**config.mk**
```make
export PLATFORM = asap7
export DESIGN_NAME = decode
export DESIGN_NICKNAME = d
export VERILOG_FILES = /design/src/rtl/decode_pkg.sv /design/src/rtl/decode_regfile.sv /design/src/rtl/decode.sv
export SDC_FILE = /design/constraint.sdc
export NUM_CORES = 2
export LEC_CHECK = 0
export ABC_CLOCK_PERIOD_IN_PS = 550
export BUFFER_PORTS_ARGS = -buffer_cell BUFx4_ASAP7_75t_R
export CAP_MARGIN = 20
export CORE_ASPECT_RATIO = 0.5
export CORE_UTILIZATION = 40
export CORNER = BC
export CTS_CLUSTER_DIAMETER = 20
export DETAILED_ROUTE_END_ITERATION = 7
export SLEW_MARGIN = 40
export SYNTH_ARGS = -nofsm -noshare
export SYNTH_HDL_FRONTEND = slang
export SYNTH_SLANG_ARGS = --single-unit
```
**constraint.sdc**
```tcl
# times in ps, capacitances in fF
create_clock -name clk_40 -period 550 [get_ports clk_40]
set_clock_uncertainty 5 [all_clocks]
set_input_delay 55 -clock clk_40 [delete_from_list [all_inputs] [get_ports clk_40]]
set_output_delay 55 -clock clk_40 [all_outputs]
set_load 1 [all_outputs]
```
**src/rtl/decode_pkg.sv**
```systemverilog
// Shared decode definitions: opcode map, instruction field positions and the
// registered decode bundle handed to execute.
package decode_pkg;

  localparam logic [5:0] OP_ADD  = 6'b110001;
  localparam logic [5:0] OP_LDW  = 6'b010111;
  localparam logic [5:0] OP_MUL  = 6'b100111;
  localparam logic [5:0] OP_BLT  = 6'b010110;
  localparam logic [5:0] OP_STW  = 6'b010101;
  localparam logic [5:0] OP_BR   = 6'b000110;
  localparam logic [5:0] OP_ADDI = 6'b000100;
  localparam logic [5:0] OP_BEQ  = 6'b100110;
  localparam logic [5:0] OP_BNE  = 6'b011110;
  localparam logic [5:0] OP_JMP  = 6'b111010;
  localparam logic [5:0] OP_CALL = 6'b000000;
  localparam logic [5:0] OP_SUBI = 6'b011111;
  localparam logic [5:0] OP_NOPE = 6'b111111;

  localparam logic [5:0] LINK_REG = 6'd31;

  localparam int OP_LSB  = 0;
  localparam int A_LSB   = 27;
  localparam int B_LSB   = 22;
  localparam int C_LSB   = 17;
  localparam int IMM_LSB = 6;

  typedef struct packed {
    logic [5:0]  opcode;
    logic [31:0] a;
    logic [31:0] b;
    logic [31:0] sign_ext;
    logic [5:0]  src_reg;
    logic [5:0]  targ_reg;
    logic [5:0]  dest_reg;
  } decode_out_t;

  // NOPE itself is treated as "not a real instruction" by the decoder.
  function automatic logic is_real_op(input logic [5:0] op);
    case (op)
      OP_ADD, OP_LDW, OP_MUL, OP_BLT, OP_STW, OP_BR, OP_ADDI,
      OP_BEQ, OP_BNE, OP_JMP, OP_CALL, OP_SUBI: is_real_op = 1'b1;
      default:                                  is_real_op = 1'b0;
    endcase
  endfunction

  function automatic logic reads_b(input logic [5:0] op);
    case (op)
      OP_ADD, OP_MUL, OP_STW, OP_BEQ, OP_BNE, OP_BLT: reads_b = 1'b1;
      default:                                        reads_b = 1'b0;
    endcase
  endfunction

endpackage

```
**src/rtl/decode_regfile.sv**
```systemverilog
// 32x32 register file: two async read ports with writeback bypass, one sync
// write port, r0 hardwired to zero, indices >= 32 on the write port dropped.
module regfile_40
  import decode_pkg::*;
(
  input  logic        clk_40,
  input  logic        rst_40,
  input  logic [4:0]  rd_a_addr,
  input  logic [4:0]  rd_b_addr,
  output logic [31:0] rd_a_data,
  output logic [31:0] rd_b_data,
  input  logic        wr_en,
  input  logic [5:0]  wr_addr,
  input  logic [31:0] wr_data
);

  logic [31:0] regs [32];
  logic        wr_hit;

  assign wr_hit = wr_en && !wr_addr[5] && (wr_addr[4:0] != 5'd0);

  always_ff @(posedge clk_40 or negedge rst_40) begin
    if (!rst_40) begin
      for (int i = 0; i < 32; i++) regs[i] <= '0;
    end else if (wr_hit) begin
      regs[wr_addr[4:0]] <= wr_data;
    end
  end

  // Same-cycle writeback is forwarded so decode never sees a stale value.
  always_comb begin
    rd_a_data = '0;
    if (rd_a_addr != 5'd0) begin
      if (wr_hit && wr_addr[4:0] == rd_a_addr) rd_a_data = wr_data;
      else                                     rd_a_data = regs[rd_a_addr];
    end
  end

  always_comb begin
    rd_b_data = '0;
    if (rd_b_addr != 5'd0) begin
      if (wr_hit && wr_addr[4:0] == rd_b_addr) rd_b_data = wr_data;
      else                                     rd_b_data = regs[rd_b_addr];
    end
  end

endmodule

```
**src/rtl/decode.sv**
```systemverilog
// Decode / register-read stage: field extraction, operand read, load-use
// hazard detection and the output register feeding execute.
module decode
  import decode_pkg::*;
#(
  parameter logic [5:0] NOPE_OP = OP_NOPE,
  parameter logic [5:0] RA_REG  = LINK_REG
) (
  input  logic        clk_40,
  input  logic        rst_40,
  input  logic [31:0] instr_40,
  input  logic [31:0] pc_40,
  input  logic        instr_valid_40,
  input  logic        flush_40,
  input  logic        wb_en_40,
  input  logic [5:0]  wb_reg_40,
  input  logic [31:0] wb_data_40,
  output logic        stall_40,
  output logic [5:0]  opcode_40,
  output logic [31:0] a_40,
  output logic [31:0] b_40,
  output logic [31:0] sign_ext_40,
  output logic [5:0]  src_reg_40,
  output logic [5:0]  targ_reg_40,
  output logic [5:0]  dest_reg_40
);

  logic [5:0]  op;
  logic [4:0]  fa, fb, fc;
  logic [15:0] imm16;
  logic [31:0] rf_a, rf_b;
  logic        hazard;
  decode_out_t cur_q, nxt;

  assign op    = instr_40[OP_LSB +: 6];
  assign fa    = instr_40[A_LSB +: 5];
  assign fb    = instr_40[B_LSB +: 5];
  assign fc    = instr_40[C_LSB +: 5];
  assign imm16 = instr_40[IMM_LSB +: 16];

  regfile_40 u_regfile (
    .clk_40    (clk_40),
    .rst_40    (rst_40),
    .rd_a_addr (fa),
    .rd_b_addr (fb),
    .rd_a_data (rf_a),
    .rd_b_data (rf_b),
    .wr_en     (wb_en_40),
    .wr_addr   (wb_reg_40),
    .wr_data   (wb_data_40)
  );

  // The last issued instruction is the output register itself; a bubble
  // issues NOPE, so the hazard clears on its own one cycle later.
  always_comb begin
    hazard = 1'b0;
    if (instr_valid_40 && cur_q.opcode == OP_LDW && cur_q.dest_reg != 6'd0) begin
      if ({1'b0, fa} == cur_q.dest_reg)                 hazard = 1'b1;
      if (reads_b(op) && {1'b0, fb} == cur_q.dest_reg)  hazard = 1'b1;
    end
  end

  assign stall_40 = hazard && !flush_40;

  always_comb begin
    nxt        = '0;
    nxt.opcode = NOPE_OP;
    if (instr_valid_40 && !flush_40 && !hazard && is_real_op(op)) begin
      nxt.opcode   = op;
      nxt.a        = rf_a;
      nxt.b        = rf_b;
      nxt.sign_ext = {{16{imm16[15]}}, imm16};
      nxt.src_reg  = {1'b0, fa};
      nxt.targ_reg = {1'b0, fb};
      case (op)
        OP_ADD, OP_MUL:           nxt.dest_reg = {1'b0, fc};
        OP_ADDI, OP_SUBI, OP_LDW: nxt.dest_reg = {1'b0, fb};
        OP_CALL: begin
          nxt.dest_reg = RA_REG;
          nxt.b        = pc_40 + 32'd4;
        end
        default:                  nxt.dest_reg = 6'd0;
      endcase
    end
  end

  always_ff @(posedge clk_40 or negedge rst_40) begin
    if (!rst_40) begin
      cur_q        <= '0;
      cur_q.opcode <= NOPE_OP;
    end else begin
      cur_q <= nxt;
    end
  end

  assign opcode_40   = cur_q.opcode;
  assign a_40        = cur_q.a;
  assign b_40        = cur_q.b;
  assign sign_ext_40 = cur_q.sign_ext;
  assign src_reg_40  = cur_q.src_reg;
  assign targ_reg_40 = cur_q.targ_reg;
  assign dest_reg_40 = cur_q.dest_reg;

endmodule

```
## Yosys cells after proc, flatten, opt, wreduce, memory -nomap -nowiden

Cells that the tools add are included.

| storage, ports and cells | value |
|---|---|
| register bits | 1144 |
| word-level logic and storage cells | 109 |
| input bits | 107 |

| cells by class | value |
|---|---|
| reductions and logical operators | 24 |
| muxes and demuxes | 22 |
| bitwise operators | 3 |
| add/sub/neg operators | 1 |
| equal/unequal tests | 16 |
| magnitude comparators | 4 |

Operator list:

| operator | count |
|---|---|
| $bwmux 1024 | 1 |
| $bmux 32 s5 | 2 |
| $mux 32 | 10 |
| $demux 32 s5 | 1 |
| $mux 120 | 1 |
| $eq 6x5->1 const B | 6 |
| $add 32x3->32 const B | 1 |
| $eq 6x6->1 const B | 4 |
| $ge 6x6->1 const B | 3 |
| $not 5->6 | 3 |
| $pmux 5 s3 | 1 |
| $reduce_bool 5->1 | 3 |
| $eq 5x6->1 | 2 |
| $eq 6x3->1 const B | 2 |
| $logic_and 1x1->1 | 12 |
| $reduce_or 12->1 | 1 |
| $eq 5x5->1 | 2 |
| $logic_not 6->1 | 1 |
| $lt 6x1->1 const B | 1 |
| $mux 1 | 6 |
| $reduce_bool 6->1 | 1 |
| $reduce_or 6->1 | 1 |
| $logic_not 1->1 | 3 |
| $reduce_or 3->1 | 1 |
| $reduce_or 2->1 | 1 |

## Longest topological paths before layout

| logic depth | value |
|---|---|
| word-level depth | 11 |
| gate-level depth with buffers | 10 |

## Modules after synthesis

Synthesis repeated with hierarchy kept, for this count alone.

| unflattened totals | value |
|---|---|
| cell total of the unflattened synthesis | 7550 |
| area, all modules | 992.417 um^2 |

By module, submodules not included:

| module | cells an instance | instances | area an instance (um^2) |
|---|---|---|---|
| regfile_40 | 7036 | 1 | 918.365 |
| decode | 514 | 1 | 74.052 |

## Worst setup path before layout

OpenSTA, ideal clock, no wires.

| timing path | value |
|---|---|
| path type | input-to-output |
| start point | input port instr_40[25] |
| end point | output port stall_40 |
| slack | 275.8 ps |
| data required time | 490.0 ps |
| arrival time | 214.2 ps |
| stages | 8 |
| cells stage by stage | BUFx2 -> XNOR2x2 -> OR5x1 -> AO21x1 -> AO221x1 -> BUFx6f -> BUFx2 -> NOR2x1 |

| between the ends | value |
|---|---|
| longest elaborated chain between the ends | 5 |

Ends and longest elaborated chain:

| item | RTL line | RTL |
|---|---|---|
| start, declared | decode.sv:11 | `input logic [31:0] instr_40,` |
| $eq 5x6->1 | decode.sv:59 | `if (reads_b(op) && {1'b0, fb} == cur_q.dest_reg) hazard = 1'b1;` |
| $logic_and 1x1->1 | decode.sv:59 |  |
| $mux 1 | decode.sv:59 |  |
| $mux 1 | decode.sv:57 | `if (instr_valid_40 && cur_q.opcode == OP_LDW && cur_q.dest_reg != 6'd0) begin` |
| $logic_and 1x1->1 | decode.sv:63 | `assign stall_40 = hazard && !flush_40;` |
| end, declared | decode.sv:18 | `output logic stall_40,` |

Every way passes these cells.

==> flow_results.org <==
** Run status
- Run status :: completed

** Setup path
- At the worst endpoint, the required time is a little over 600 ps.
- Maximum fanout encountered on the critical timing path :: 82
- The worst setup path is launched from an input pin.
- Worst path cell trace :: BUFx12 -> INVx4 -> BUFx6f -> AO21x1 -> AOI22x1 -> OA211x2 -> OR5x1 -> AO32x1 -> OA21x2
- Data on the critical path arrives at its endpoint at approximately 440 ps.
- The largest individual stage delay along the critical path comes from the cell INVx4_ASAP7_75t_R.
- The startpoint identified for the worst register-to-register timing path is dest_reg_40[2].
- For this run, the slowest stage of the critical path takes a little over 70 ps.
- The worst setup path is of the input pin to register kind.
- Source of the critical timing path :: instr_40[22]
- STA classifies the critical path endpoint as a register.

** Layout
- In the final design database the tool counted between 8000 and 9000 nets.
- 0 antenna diodes ended up in the layout.
- Area Overhead vs Synth :: 9.286%
- Fraction of layout instances using a drive strength above 1 :: 24.04%
- Final standard cell area without fillers :: approximately 1100 µm²

** Power
- Static leakage :: approximately 580 nW
- Max IR drop VDD :: between 4 and 5 mV
- P per Cell Area :: between 8000 and 9000 nW/µm²
- The design draws between 9 and 10 mW.

** Yosys
- After synthesis the cells add up to 984.7 µm².
- Top area cells in the synthesized netlist :: DFFASRHQNx1_ASAP7_75t_R, AO21x1_ASAP7_75t_R, NOR2x1_ASAP7_75t_R, OA211x2_ASAP7_75t_R, NAND2x1_ASAP7_75t_R
- The average instance in the mapped netlist occupies ~0.13 µm².
- Synthesis produced between 7000 and 8000 cells.
- In the synthesized netlist the async set-or-reset flop fraction comes to between 90% and 100%.
- Of the synthesized area, sequential elements account for 42.08%.
- Yosys warnings :: 1
- The commonest cells after synthesis are AO21x1_ASAP7_75t_R, DFFASRHQNx1_ASAP7_75t_R, NOR2x1_ASAP7_75t_R.
- Xor/xnor share of the synthesized area :: 0.7670%
- Largest area contributor in the netlist :: DFFASRHQNx1_ASAP7_75t_R
- Area share of fa/ha/maj cells after synthesis :: 0%
- After synthesis, the largest family of logic cells by area is compound AO/OA/AOI/OAI gates.
- After synthesis the netlist holds a flip-flop and latch count of around 1100.
- The most used flip-flop cell after synthesis is DFFASRHQNx1_ASAP7_75t_R.
- Among all cell types in the netlist, the one instantiated most often is AO21x1_ASAP7_75t_R.
- The synthesized netlist contains 41 unique library cells.
- After Yosys synthesis, and, or, nand and nor cells account for 22.30% of the synthesized area.
- Compound-cell area share of the yosys netlist :: between 20% and 30%
- The synthesized design devotes to its leading area cell type between 40% and 50% of total area.

** Clocking
- Total setup buffers inserted after CTS :: 0
- Clock tree synthesis selected as its root buffer the cell BUFx16f_ASAP7_75t_R.
- Once the clock tree was built, the resizer swapped 0 gates to a different size.
- CTS Buffer Depth :: 3
- H-tree level count :: 2
- Total clock buffers created by CTS :: 54
- Clock-pin slew was measured on the worst setup and hold paths at 20 ps.
- Clock tree from TritonCTS :: done
- Clock latency on the worst-skew pair :: approximately 85 ps
- The clock drives about 1100 sinks.

** Timing
- Final setup viols :: 0
- Setup repair after global routing left no endpoint under its margin.
- Number of endpoints with negative hold slack in the final report :: 0
- For the final routed database, the setup TNS stands at 0 ps.
- The smallest clock period supported by the final layout is computed as between 300 and 400 ps.
- Derived from the worst setup path, the maximum achievable clock frequency is approximately 2700 MHz.
- For the pin with the worst max-slew slack, the measured transition is between 200 and 250 ps.
- Final number of max-transition violations :: 0
- Measured against its own limit, the worst slew margin works out to ~28%.
- Final worst path period share :: approximately 67%

** Job
- Max-cap violations :: 0

** Routing
- Summing over every cut layer, the via total after detailed routing is between 70000 and 80000.
- In this run, the number of DRC markers left after iteration 0 of detailed routing was about 2600.
- In the routed design, unresolved DRC markers number 0.
- Detailed-router iteration count before antenna repair :: 4
- Sum of routed wire length over all layers :: ~33000 µm
- Post-route ant nets :: 0
- WL per Instance :: ~3.8 µm
- Vias per std cell :: between 8 and 9

** Floorplanning
- Measured along the x axis, the die boundary spans 72.17 µm.
- For this configuration, the core starts out at a cell density of a little over 40%.
- The die is between 30 and 40 µm tall.
- Area of the die :: 2676 µm²
- In this run the count of I/O pins placed on the die edge is ~230.
- Standard-cell row count :: approximately 130
- The floorplan step defined a core boundary enclosing approximately 2400 µm².

** Placed design
- The congestion estimate from routability-driven global placement came to roughly 0.60.
- Number of input and output port buffers inserted :: ~220
- Total half-perimeter wirelength after legalization and detailed placement :: roughly 20000 µm
- Placement-stage cell area :: 1028 µm²

** Global routing
- Across every metal layer, demand over resource in global routing totals roughly 14%.
- Aggregate global routing overflow :: 0
- The via count of the first global-routing pass came to approximately 63000.
- The first global-routing pass estimated ~45000 µm of wire.
- Pin count of the biggest net entering global routing :: about 110

** Min path
- Hold_sp :: wb_data_40[2]
- The path class of the tightest hold or removal check is input pin to register.
cells in the final DEF, fill, tap and decap left out, types with 41 or more instances in the layout:
cell type,n
NAND2x1_ASAP7_75t_R,634
AO32x1_ASAP7_75t_R,64
BUFx4_ASAP7_75t_R,221
OAI21x1_ASAP7_75t_R,41
OR2x2_ASAP7_75t_R,126
AO21x1_ASAP7_75t_R,1293
OR3x1_ASAP7_75t_R,131
OA211x2_ASAP7_75t_R,718
BUFx6f_ASAP7_75t_R,57
AND3x1_ASAP7_75t_R,128
AND2x2_ASAP7_75t_R,284
INVx1_ASAP7_75t_R,531
BUFx2_ASAP7_75t_R,92
BUFx3_ASAP7_75t_R,113
BUFx24_ASAP7_75t_R,52
OR4x1_ASAP7_75t_R,77
TIEHIx1_ASAP7_75t_R,1093
NOR2x1_ASAP7_75t_R,1030
OA21x2_ASAP7_75t_R,198
AOI211x1_ASAP7_75t_R,68
AO221x1_ASAP7_75t_R,50
AOI22x1_ASAP7_75t_R,58
DFFASRHQNx1_ASAP7_75t_R,1093
per-stage QoR:
stage               instances  util [%]  worst slack, ps  hold WS, ps
finish                   8779     44.08            181.0        10.25
global route             8779     44.08            173.9        4.766
global placement         8548     42.04            127.3        44.41
CTS                      8740     43.60            179.1      0.01237
floorplan                8526         -            275.8        24.21
detailed placement       8554     42.11            136.1        44.81
layout make-up:
class	count	area, µm²
Inverter	539	23.78
Multi-Input combinational cell	5037	487.5
Tie cell	1096	47.94
Clock inverter	23	2.172
Tap cell	389	11.34
Timing Repair Buffer	524	61.27
Clock buffer	78	27.83
Fill cell	12209	1365
Sequential cell	1093	414.3
report_power, final:
group | switching (mW) | internal (mW)
Sequential | 0.581 | 3.42
Clock | 1.14 | 1.54
Combinational | 1.19 | 1.41
flip-flops by register name (all words and copies together), names as in the netlist:
name	flops
a_40	32
b_40	32
dest_reg_40	5
opcode_40	6
sign_ext_40	16
src_reg_40	5
targ_reg_40	5
u_regfile.regs	992
cells by family after synthesis:
group,count (synthesis)
AO/OA/AOI/OAI,2515
AND/OR/NAND/NOR,2475
buffers and inverters,1300
flip-flops,1093
XOR/XNOR,47
other,2
routing by layer:
| metal | vias up | global-route usage [%] | wire (µm) |
|---|---|---|---|
| M4 | 594 | 4.850 | 5030 |
| M5 | 16 | 2.124 | 794 |
| M7 | - | 0 | 0 |
| M3 | 6979 | 27.84 | 15500 |
| M2 | 45304 | 35.19 | 11930 |
| M6 | 4 | 0.1055 | 34 |
| M1 | 25958 | - | - |
repair_timing:
item / in CTS / in global routing
hold buffers: 85 / 0
endpoints found under the hold margin: 523 / 0
setup endpoints to repair: 0 / 0
worst max-delay path, delay by kind of cell:
family | cells | cell delay [ps]
AO/OA/AOI/OAI | 5 | 112
buffers and inverters | 3 | 131
AND/OR/NAND/NOR | 1 | 30
path summary, 6_finish.rpt:
path,to,slack (ps),cells after the start
worst min register to register,u_regfile.regs[814],46,2
worst min-delay path,u_regfile.regs[898],10,2
min in group asynchronous,u_regfile.regs[343],19,4
max in group asynchronous,b_40[14],250,8
worst max-delay path,b_40[22],181,9
worst max register to register,a_40[19],193,7
Power figures use the tool's default switching activity.
